--- config.mk ---
export PLATFORM = ihp-sg13g2
export DESIGN_NAME = spi_bootload_seq
export DESIGN_NICKNAME = d
export VERILOG_FILES = /design/src/rtl/spi_bootload_pkg.sv /design/src/rtl/spi_bootload_chk.sv /design/src/rtl/spi_bootload_seq.sv
export SDC_FILE = /design/constraint.sdc
export NUM_CORES = 1
export LEC_CHECK = 0
export ABC_AREA = 1
export BUFFER_PORTS_ARGS = -buffer_cell sg13g2_buf_2
export CAP_MARGIN = 15
export CORE_AREA = 20 20 135 138
export DETAILED_ROUTE_END_ITERATION = 16
export DIE_AREA = 0 0 155 158
export PLACE_DENSITY = 0.9
export SYNTH_ARGS = -nofsm -noshare
export SYNTH_HDL_FRONTEND = slang
export SYNTH_HIERARCHICAL = 1
export SYNTH_SLANG_ARGS = --single-unit
--- constraint.sdc ---
create_clock -name clk_i -period 5.2 [get_ports clk_i]
set_input_delay 0.52 -clock clk_i [delete_from_list [all_inputs] [get_ports clk_i]]
set_output_delay 0.52 -clock clk_i [all_outputs]
set_load 0.005 [all_outputs]
--- src/rtl/spi_bootload_pkg.sv ---
// Shared opcodes, register constants, FSM states and checksum helper
// for the spi_bootload command sequencer.
package spi_bootload_pkg;

   typedef enum logic [1:0] {
      OP_ERASE   = 2'd0,
      OP_PROGRAM = 2'd1,
      OP_READ    = 2'd2,
      OP_REBOOT  = 2'd3
   } cmd_op_e;

   typedef enum logic [3:0] {
      S_IDLE,
      S_FRST,
      S_LOAD,
      S_ARG1,
      S_ARG2,
      S_CMD,
      S_WAIT,
      S_DRAIN,
      S_DONE
   } state_e;

   typedef struct packed {
      logic        en;
      logic        wr;
      logic [1:0]  adr;
      logic [15:0] dat;
   } bus_t;

   localparam logic [7:0]  OPC_ERASE   = 8'hD8;
   localparam logic [7:0]  OPC_PROGRAM = 8'h02;
   localparam logic [7:0]  OPC_READ    = 8'h03;

   localparam logic [15:0] FIFO_RST_W  = 16'h8000;
   localparam logic [15:0] UNLK_ARG1   = 16'h6533;
   localparam logic [15:0] UNLK_ARG2   = 16'h4279;
   localparam logic [15:0] UNLK_CMD    = 16'h93FE;
   localparam logic [15:0] REBOOT_CMD  = 16'hFFFF;

   localparam logic [1:0]  ADR_FIFO    = 2'd0;
   localparam logic [1:0]  ADR_ARG1    = 2'd1;
   localparam logic [1:0]  ADR_ARG2    = 2'd2;
   localparam logic [1:0]  ADR_CMD     = 2'd3;

   function automatic logic [7:0] op_code(cmd_op_e op);
      case (op)
         OP_ERASE:   return OPC_ERASE;
         OP_PROGRAM: return OPC_PROGRAM;
         OP_READ:    return OPC_READ;
         default:    return 8'hFF;
      endcase
   endfunction

   function automatic logic [7:0] chk8(
      logic [15:0] a1,
      logic [15:0] a2,
      logic [7:0]  op
   );
      return a1[15:8] ^ a1[7:0] ^ a2[15:8] ^ a2[7:0] ^ op;
   endfunction

   function automatic bus_t bus_wr(logic [1:0] adr, logic [15:0] dat);
      return '{en: 1'b1, wr: 1'b1, adr: adr, dat: dat};
   endfunction

   function automatic bus_t bus_rd(logic [1:0] adr);
      return '{en: 1'b1, wr: 1'b0, adr: adr, dat: 16'h0000};
   endfunction

endpackage

--- src/rtl/spi_bootload_chk.sv ---
// Combinational command-word checksum over both argument words and the
// opcode; the same function is used by host-side models.
module spi_bootload_chk
   import spi_bootload_pkg::*;
(
   input  logic [15:0] arg1_i,
   input  logic [15:0] arg2_i,
   input  logic [7:0]  op_i,
   output logic [7:0]  chk_o
);

   assign chk_o = chk8(arg1_i, arg2_i, op_i);

endmodule

--- src/rtl/spi_bootload_seq.sv ---
// Turns one flash request into the spi_bootload register sequence.
// Define SPI_BOOTLOAD_SEQ_TIMEOUT_EN to enable the result-wait watchdog.
module spi_bootload_seq
   import spi_bootload_pkg::*;
#(
   parameter int unsigned TIMEOUT_CYCLES = 240_000_000,
   parameter int unsigned PAGE_BYTES     = 256
)(
   input  logic        clk_i,
   input  logic        rst_i,
   input  logic        cmd_valid_i,
   output logic        cmd_ready_o,
   input  logic [1:0]  cmd_op_i,
   input  logic [15:0] cmd_page_i,
   input  logic [7:0]  wdat_i,
   input  logic        wvalid_i,
   output logic        wready_o,
   output logic [7:0]  rdat_o,
   output logic        rvalid_o,
   input  logic        rready_i,
   output logic        busy_o,
   output logic        done_o,
   output logic [15:0] status_o,
   output logic        timeout_o,
   output logic [1:0]  bl_adr_o,
   output logic [15:0] bl_dat_o,
   output logic        bl_en_o,
   output logic        bl_wr_o,
   input  logic [15:0] bl_dat_i,
   input  logic        bl_valid_i
);

   state_e      state_q;
   cmd_op_e     op_q;
   logic [15:0] page_q;
   logic        pass_q;
   logic [8:0]  cnt_q;
   logic        rdy_q;
   logic        done_q;
   logic        rvalid_q;
   logic [7:0]  rdat_q;
   logic [15:0] status_q;
   bus_t        bus_q;

   logic [15:0] arg1_w;
   logic [15:0] arg2_w;
   logic [15:0] cmd_w;
   logic [15:0] arg1_first;
   logic [7:0]  chk_w;
   logic        reboot_w;
   logic        load_acc;
   logic        last_byte;

   assign reboot_w  = (op_q == OP_REBOOT);
   assign arg1_w    = {page_q[7:0], 8'h00};
   assign arg2_w    = reboot_w ? (pass_q ? 16'h0000 : UNLK_ARG2)
                               : {8'h00, page_q[15:8]};
   assign cmd_w     = reboot_w ? (pass_q ? REBOOT_CMD : UNLK_CMD)
                               : {chk_w, op_code(op_q)};
   assign arg1_first = (cmd_op_i == OP_REBOOT) ? UNLK_ARG1
                                               : {cmd_page_i[7:0], 8'h00};
   assign load_acc  = (state_q == S_LOAD) & wvalid_i;
   assign last_byte = (cnt_q == 9'(PAGE_BYTES - 1));

   spi_bootload_chk u_chk (
      .arg1_i (arg1_w),
      .arg2_i ({8'h00, page_q[15:8]}),
      .op_i   (op_code(op_q)),
      .chk_o  (chk_w)
   );

`ifdef SPI_BOOTLOAD_SEQ_TIMEOUT_EN
   logic [31:0] tcnt_q;
   logic        tmo_q;
`endif

   always_ff @(posedge clk_i or posedge rst_i) begin
      if (rst_i) begin
         state_q  <= S_IDLE;
         op_q     <= OP_ERASE;
         page_q   <= '0;
         pass_q   <= 1'b0;
         cnt_q    <= '0;
         rdy_q    <= 1'b0;
         done_q   <= 1'b0;
         rvalid_q <= 1'b0;
         rdat_q   <= '0;
         status_q <= '0;
         bus_q    <= '0;
`ifdef SPI_BOOTLOAD_SEQ_TIMEOUT_EN
         tcnt_q   <= '0;
         tmo_q    <= 1'b0;
`endif
      end else begin
         bus_q  <= '0;
         done_q <= 1'b0;
`ifdef SPI_BOOTLOAD_SEQ_TIMEOUT_EN
         tmo_q  <= 1'b0;
`endif
         unique case (state_q)
            S_IDLE: begin
               rdy_q <= 1'b1;
               if (cmd_valid_i && rdy_q) begin
                  rdy_q  <= 1'b0;
                  op_q   <= cmd_op_e'(cmd_op_i);
                  page_q <= cmd_page_i;
                  pass_q <= 1'b0;
                  cnt_q  <= '0;
                  if (cmd_op_i == OP_PROGRAM || cmd_op_i == OP_READ) begin
                     state_q <= S_FRST;
                     bus_q   <= bus_wr(ADR_FIFO, FIFO_RST_W);
                  end else begin
                     state_q <= S_ARG1;
                     bus_q   <= bus_wr(ADR_ARG1, arg1_first);
                  end
               end
            end
            S_FRST: begin
               if (op_q == OP_PROGRAM) begin
                  state_q <= S_LOAD;
               end else begin
                  state_q <= S_ARG1;
                  bus_q   <= bus_wr(ADR_ARG1, arg1_w);
               end
            end
            // Byte writes go out combinationally; only the count lives here.
            S_LOAD: begin
               if (wvalid_i) begin
                  if (last_byte) begin
                     cnt_q   <= '0;
                     state_q <= S_ARG1;
                     bus_q   <= bus_wr(ADR_ARG1, arg1_w);
                  end else begin
                     cnt_q <= cnt_q + 9'd1;
                  end
               end
            end
            S_ARG1: begin
               state_q <= S_ARG2;
               bus_q   <= bus_wr(ADR_ARG2, arg2_w);
            end
            S_ARG2: begin
               state_q <= S_CMD;
               bus_q   <= bus_wr(ADR_CMD, cmd_w);
            end
            S_CMD: begin
               state_q <= S_WAIT;
               bus_q   <= bus_rd(ADR_CMD);
`ifdef SPI_BOOTLOAD_SEQ_TIMEOUT_EN
               tcnt_q  <= '0;
`endif
            end
            S_WAIT: begin
               if (bl_valid_i) begin
                  status_q <= bl_dat_i;
                  if (reboot_w && !pass_q) begin
                     pass_q  <= 1'b1;
                     state_q <= S_ARG1;
                     bus_q   <= bus_wr(ADR_ARG1, 16'h0000);
                  end else if (op_q == OP_READ) begin
                     state_q <= S_DRAIN;
                     bus_q   <= bus_rd(ADR_FIFO);
                  end else begin
                     state_q <= S_DONE;
                     done_q  <= 1'b1;
                  end
               end
`ifdef SPI_BOOTLOAD_SEQ_TIMEOUT_EN
               else if (tcnt_q == TIMEOUT_CYCLES - 1) begin
                  state_q <= S_DONE;
                  done_q  <= 1'b1;
                  tmo_q   <= 1'b1;
               end else begin
                  tcnt_q <= tcnt_q + 32'd1;
               end
`endif
            end
            S_DRAIN: begin
               if (rvalid_q) begin
                  if (rready_i) begin
                     rvalid_q <= 1'b0;
                     if (last_byte) begin
                        cnt_q   <= '0;
                        state_q <= S_DONE;
                        done_q  <= 1'b1;
                     end else begin
                        cnt_q <= cnt_q + 9'd1;
                        bus_q <= bus_rd(ADR_FIFO);
                     end
                  end
               end else if (bl_valid_i) begin
                  rdat_q   <= bl_dat_i[7:0];
                  rvalid_q <= 1'b1;
               end
            end
            S_DONE: begin
               state_q <= S_IDLE;
               rdy_q   <= 1'b1;
            end
            default: state_q <= S_IDLE;
         endcase
      end
   end

   assign cmd_ready_o = rdy_q;
   assign busy_o      = (state_q != S_IDLE);
   assign done_o      = done_q;
   assign status_o    = status_q;
   assign rdat_o      = rdat_q;
   assign rvalid_o    = rvalid_q;
   assign wready_o    = load_acc;
   assign bl_en_o     = bus_q.en | load_acc;
   assign bl_wr_o     = bus_q.wr | load_acc;
   assign bl_adr_o    = load_acc ? ADR_FIFO : bus_q.adr;
   assign bl_dat_o    = load_acc ? {8'h00, wdat_i} : bus_q.dat;

`ifdef SPI_BOOTLOAD_SEQ_TIMEOUT_EN
   assign timeout_o = tmo_q;
`else
   assign timeout_o = 1'b0 & (TIMEOUT_CYCLES == 0);
`endif

endmodule

# Yosys cells after proc, flatten, opt, wreduce, memory -nomap -nowiden
# Cells that the tools add are included.
# totals
in_bits	48
ff_bits	79
output_inout_bits	50
# op_classes
add_sub_neg	1
reduce_logical	16
n_bitwise	6
muxes	54
eq_ne	23
# ops
cell	count
2-to-1 mux 20 bit	10
one-hot mux 20 bit (8 select lines)	1
2-to-1 mux 16 bit	3
2-to-1 mux 15 bit	3
2-to-1 mux 9 bit	5
2-to-1 mux 4 bit	9
one-hot mux 4 bit (8 select lines)	1
one-hot mux 9 bit (3 select lines)	1
one-hot mux 8 bit (3 select lines)	1
2-to-1 mux 17 bit	1
== test 4 x 3 -> 1 bit, second input constant	4
!= test 2 bit, second input constant	8
bitwise XOR 8 bit	2
2-to-1 mux 1 bit	14
adder 9 x 1 -> 9 bit, second input constant	1
== test 9 x 8 -> 1 bit, second input constant	1
== test 2 bit, second input constant	4
== test 4 x 2 -> 1 bit, second input constant	2
AND reduction 7 bit	1
one-hot mux 1 bit (2 select lines)	3
AND reduction 5 bit	1
== test 2 x 1 -> 1 bit, second input constant	2
== test 4 x 1 -> 1 bit, second input constant	1
== test 4 bit, second input constant	1
other kinds (15)	20

# Logic depth before layout (Yosys ltp)
# Gate-level depths: netlist of run 1.
# depth
word_depth	5
ltp_mapped	12
depth_no_buf	12

# Hierarchy
# The synthesis of run 1 kept the hierarchy.
# by_module_without_submodules
module	n_inst	cells_per_inst	area_each_um2	seq_area_each_um2
spi_bootload_seq	1	399	6858.2	3870.1
spi_bootload_chk	1	88	914.5	0.0

# Least setup slack after synthesis of run 1
# Ideal clock, no wire load.
# synth_timing
path_kind	input port to output port
from	input wvalid_i
to	output bl_adr_o[0]
setup_slack_ns	3.724
path_stages	5
required_time_ns	4.680
t_arrival_ns	0.956
path_cell_list	inv_1 -> nor2_2 -> buf_2 -> buf_2 -> nor2b_1
# synth_via
elab_chain_len	2
# synth_rtl
item	line	text
start, declared	spi_bootload_seq.sv:16	input logic wvalid_i,
bitwise AND 1 bit	spi_bootload_seq.sv:62	assign load_acc = (state_q == S_LOAD) & wvalid_i;
net wready_o	spi_bootload_seq.sv:17	output logic wready_o,
2-to-1 mux 2 bit	spi_bootload_seq.sv:214	assign bl_adr_o = load_acc ? ADR_FIFO : bus_q.adr;
end, declared	spi_bootload_seq.sv:25	output logic [1:0] bl_adr_o,
# The timed path passes the listed nets, and every way through them passes these cells.

# Worst setup path after layout of run 1
# layout_timing
from	register state_q[1]
to	output bl_dat_o[2]
# layout_via
elab_chain_len	3
# layout_rtl
item	line	text
start, declared	spi_bootload_seq.sv:33	state_e state_q;
start signal, assigned	spi_bootload_seq.sv:79	state_q <= S_IDLE;
start signal, assigned	spi_bootload_seq.sv:110	state_q <= S_FRST;
start signal, assigned	spi_bootload_seq.sv:113	state_q <= S_ARG1;
== test 4 x 2 -> 1 bit	spi_bootload_seq.sv:62	
bitwise AND 1 bit	spi_bootload_seq.sv:62	
2-to-1 mux 16 bit	spi_bootload_seq.sv:215	assign bl_dat_o = load_acc ? {8'h00, wdat_i} : bus_q.dat;
end, declared	spi_bootload_seq.sv:26	output logic [15:0] bl_dat_o,
# No other way between the ends.

==> results of run 1 <==
==> path summary, 6_finish.rpt <==
kind                            start           end  slack, ps  depth (start not counted)
min in group asynchronous       rst_i     rdat_o[0]        470                          2
hold reg to reg             rdat_o[3]     rdat_o[3]        290                          2
hold / removal              rdat_o[3]     rdat_o[3]        290                          2
setup / recovery           state_q[1]   bl_dat_o[2]       3030                          8
setup reg to reg              op_q[1]     bus_q[10]       3660                         12
max in group asynchronous       rst_i  status_o[12]       3970                          5
==> cells in the mapped netlist <==
library cell and instances:
tielo 1, inv_2 2, mux2_1 29, nor3_2 3, inv_4 3, nand4_1 3
inv_1 60, nor2b_1 13, nor2_1 27, a21o_1 3, nand3b_1 2, nor2_2 7
buf_8 3, a22oi_1 7, nand2b_1 12, nand3_1 21, dfrbpq_1 79, nand2b_2 2
and3_1 1, a21oi_2 2, xor2_1 8, buf_2 5, o21ai_1 31, buf_1 3
nor2b_2 2, a21oi_1 17, nor3_1 6, a221oi_1 2, xnor2_1 16, nand2_1 80
nand2_2 37
==> cells by family (layout without fill, tap and decap cells) <==
kind of cell    after synthesis  in the layout  share of synthesized area [%]
other cells                   1             26                         0.0934
flops                        79             79                           49.8
mux                          29             29                           6.77
simple gates                216            216                           24.5
xor+xnor                     24             24                           4.48
compound gates               62             62                           7.82
buf+inv                      76            205                           6.58
==> worst max-delay path, cell delays in order (launching register included) <==
cell	delay (ps)
dfrbpq_1	230
inv_4	60
nor2_1	80
nor2b_2	160
inv_1	80
nor2_2	180
buf_1	240
mux2_1	210
buf_2	80
==> power by group <==
part           switching, W  internal (W)
clock network      0.000150      0.000232
logic             0.0000637     0.0000480
registers         0.0000130      0.000859
==> per-stage QoR <==
step,power (W),setup WS [ps],util [%],cells,area [um2]
3_5_place_dp,0.000992,3340,68.2,623,8880
4_1_cts,0.00137,3020,71.3,641,9270
2_1_floorplan,0.000956,3100,-,512,7950
5_1_grt,0.00141,2900,71.3,641,9270
6_report,0.00137,3030,71.3,641,9270
3_3_place_gp,0.000985,3340,68.2,623,8880
==> area by class of cell <==
| type | instances | area share (%) |
|---|---|---|
| flip-flops and latches | 79 | 41.7 |
| multi-input cells | 331 | 36.5 |
| repair buffers | 122 | 11.4 |
| clock buffers | 17 | 4.23 |
| inverters | 65 | 4.03 |
| tie cells | 26 | 2.03 |
| clock inverters | 1 | 0.0587 |
==> layer usage <==
layer	up-vias	wire length (um)	GRT usage [%]
Metal4	3	762	0.116
Metal5	-	10	0
Metal1	1902	-	-
Metal3	152	6070	11.8
Metal2	1633	8600	24.3
==> state kept, by name (all words and copies together) (netlist names) <==
signal and cells:
bus_q 20, state_q 4, page_q 16, status_o 16
rvalid_o 1, cnt_q 9, pass_q 1, done_o 1
cmd_ready_o 1, op_q 2, rdat_o 8
==> results.cfg, run 1 <==
[status]
status = finished with violations
violations = fanout limit

[die]
tapCellCount = 0
die_h_um = 158
core_um2 = 13000
die-area_um2 = 24500
die_w_um = 155
rows = 30
num_io_pins = 98
start_util_pct = 59.7

[timing]
relSlewSlack_pct = 82.7
period_share_pct = 41.7
hold_violations = 0
timing.final.max_slew_violations = 0
whs_ps = 294
drv_fanout = 1
fmax_mhz = 461
setup_viol = 0
worst_pin_slew_ps = 434
skew_ps = 4.93
fin_crit_ps = 2170
tns_ps = 0
rsz0062_at_grt = false

[detailed_routing]
post_drt_via_cell_ratio = 5.76
first_pass_iters = 4
first_iter_violations = 250
drc = 0
ant_nets = 0
routed_wl_um = 15400
vias = 3690
wl_per_cell_um = 24.1

[layout]
drive_gt1_share_pct = 26.7
area_delta_synth_final_pct = 19.3
multi_input_area_um2 = 3380
nNetsFinal = 690
fillers = 592
final_common_cell = buf_2
regArea_um2 = 3870
layout_common_cells = 96 x buf_2, 80 x nand2_1, 79 x dfrbpq_1, 61 x inv_1, 37 x nand2_2
diodes = 0

[worst_setup_path]
worstSetupEndpointType = output pin
crit_type = reg2out
start_kind = flop
worstPathRequired_ps = 4680
crit_fanout = 8
crit_arrival_ps = 1650

[logic_synthesis]
syn_area_per_cell_um2 = 16.0
ys_seq_area_share_pct = 49.8
yosys_warnings = 4
ys_seq_elements = 79
yosysTopAreaCell = dfrbpq_1
yosysTopAreaCellShare_pct = 49.8
synthDistinctLibCells = 31
syn_area_um2 = 7770
synth_cells = 487
yosys-top-cells-area = dfrbpq_1 50%, nand2_1 7.5%, mux2_1 6.8%

[clock_network]
cts_tree = done
numCtsBuffers = 17
hold_buffers = 0
clk_pin_slew_ps = 30
cts_root_buffer = buf_4
post_cts_resize_count = 0
clock-sinks = 79
worstSkewPairLatency_ps = 330
cts_buffer_depth = 2
cts_setup_buffers = 0
h-tree-depth = 4

[grt]
grt_max_degree = 17
overflow = 0
track_usage_pct = 8.62
grt_pass1_wl_um = 23700
antenna_found_initial = 0
grt_pass1_vias = 3574

[placed_design]
gp_congestion = 0.520
portBuffers = 96
dp_hpwl_um = 12600

[pwr]
vdd_drop_max_uv = 1960
static-leakage-power_nw = 297
powerDensity_nw_per_um2 = 147

[job]
maxCapViolations = 0

[hold_path]
hold_path.class = reg2reg
Power figures use the tool's default switching activity.
==> run 2, diff against run 1 <==
--- a/config.mk
+++ b/config.mk
@@ -8,10 +8,10 @@
 export ABC_AREA = 1
 export BUFFER_PORTS_ARGS = -buffer_cell sg13g2_buf_2
 export CAP_MARGIN = 15
-export CORE_AREA = 20 20 135 138
+export CORE_AREA = 20 20 139 142
 export DETAILED_ROUTE_END_ITERATION = 16
-export DIE_AREA = 0 0 155 158
-export PLACE_DENSITY = 0.9
+export DIE_AREA = 0 0 159 162
+export PLACE_DENSITY = 0.85
 export SYNTH_ARGS = -nofsm -noshare
 export SYNTH_HDL_FRONTEND = slang
 export SYNTH_HIERARCHICAL = 1
==> constraint.sdc (replaced) <==
create_clock -name clk_i -period 2.2 [get_ports clk_i]
set_input_delay 0.22 -clock clk_i [delete_from_list [all_inputs] [get_ports clk_i]]
set_output_delay 0.22 -clock clk_i [all_outputs]
set_load 0.005 [all_outputs]
==> run 2 against run 1 <==
Effect of this change:
- the flow still finishes with violations (fanout limit)
- count of clock-buffer cells in the layout unchanged
- critical path type unchanged
- clock skew hardly changed
- critical path depth grew 1
- largest cell class unchanged
- utilization decreased by 4.3 points
==> results.cfg, run 2 (synthesized netlist as in run 1, its figures left out) <==
[status]
status = finished with violations
violations = fanout limit

[layout]
final_util_pct = 67.0
regArea_um2 = 3870
multi_input_area_um2 = 3380
instances_no_fill = 645
final_common_cell = buf_2
largest_register_ffs = 20
fillers = 667
diodes = 0
design_area_um2 = 9300
nNetsFinal = 694
layout_common_cells = 97 x buf_2, 80 x nand2_1, 79 x dfrbpq_1, 61 x inv_1, 37 x nand2_2
area_delta_synth_final_pct = 19.7
drive_gt1_share_pct = 26.7
regMostFlops = bus_q

[timing]
fmax_mhz = 525
skew_ps = 5.13
drv_fanout = 1
worst_pin_slew_ps = 414
setup_viol = 0
fin_crit_ps = 1900
rsz0062_at_grt = false
hold_violations = 0
relSlewSlack_pct = 83.5
period_share_pct = 86.5
timing.final.max_slew_violations = 0
tns_ps = 0

[detailed_routing]
vias = 3657
routed_wl_um = 15500
post_drt_via_cell_ratio = 5.67
wl_per_cell_um = 24.1
drc = 0
ant_nets = 0
first_iter_violations = 206
first_pass_iters = 4

[grt]
track_usage_pct = 8.34
overflow = 0
grt_pass1_wl_um = 24500
grt_pass1_vias = 3725
antenna_found_initial = 0
grt_max_degree = 17

[placed_design]
gp_congestion = 0.535
portBuffers = 96
dp_hpwl_um = 12600
place_inst = 627
placed_cell_area_um2 = 8910

[clock_network]
clock-sinks = 79
post_cts_resize_count = 0
cts_tree = done
cts_setup_buffers = 0
cts_root_buffer = buf_4
cts_buffer_depth = 2
h-tree-depth = 4
hold_buffers = 0
worstSkewPairLatency_ps = 340
clk_pin_slew_ps = 30
numCtsBuffers = 17

[die]
tapCellCount = 0
core_um2 = 13900
die-area_um2 = 25800
rows = 31
die_h_um = 162
die_w_um = 159
start_util_pct = 55.9
num_io_pins = 98

[hold_path]
hold_path.class = in2reg

[worst_setup_path]
crit_arrival_ps = 1680
worstPathRequired_ps = 1980
crit_fanout = 8
r2r_setup_slack_ps = 650
worstSetupEndpointType = output pin
start_kind = flop
crit_type = reg2out

[pwr]
total_power_w = 0.00326
powerDensity_nw_per_um2 = 350
static-leakage-power_nw = 347
vdd_drop_max_uv = 8640

[job]
maxCapViolations = 0
run 2: cell types whose count changed in the layout (fill, tap and decap cells not counted):
cell / before / now
buf_1: 26 / 29
buf_2: 96 / 97
run 2: area by class of cell:
cell class              instances  area share, %
multi-input cells             331           36.4
clock buffers                  17           4.21
repair buffers                126           11.7
clock inverters                 1         0.0585
inverters                      65           4.02
tie cells                      26           2.03
flip-flops and latches         79           41.6
run 2: worst max-delay path: stages, from the launching register on:
cell	delay, ps
dfrbpq_1	210
inv_4	50
nor2_1	90
nor2b_2	170
inv_1	70
nor2_2	120
buf_1	220
buf_1	160
mux2_1	180
buf_2	80
run 2: worst paths after layout:
kind	end	cells after the start	startpoint
min	page_q[8]	3	cmd_page_i[8]
min in group asynchronous	bus_q[16]	2	rst_i
max reg2reg	bus_q[19]	11	state_q[0]
min reg2reg	status_o[3]	2	status_o[3]
max in group asynchronous	done_o	5	rst_i
max	bl_dat_o[3]	9	state_q[1]
run 2: per-stage QoR:
step / setup slack, ps / hold slack (ps)
2_1_floorplan: 401 / 272
3_3_place_gp: 742 / 278
3_5_place_dp: 646 / 283
4_1_cts: 288 / 46.6
5_1_grt: 160 / 35.6
6_report: 296 / 54.4
run 2: per-layer routing:
metal | vias up | routed length [um] | global-route usage, %
Metal1 | 1908 | - | -
Metal2 | 1686 | 9000 | 22.8
Metal3 | 63 | 6130 | 11.9
Metal4 | 0 | 418 | 0.143
Metal5 | - | 0 | 0
run 2: report_power, final:
group / internal, W / total, W / switching, W
logic: 0.000115 / 0.000273 / 0.000158
registers: 0.00203 / 0.00206 / 0.0000327
clock network: 0.000549 / 0.000922 / 0.000373
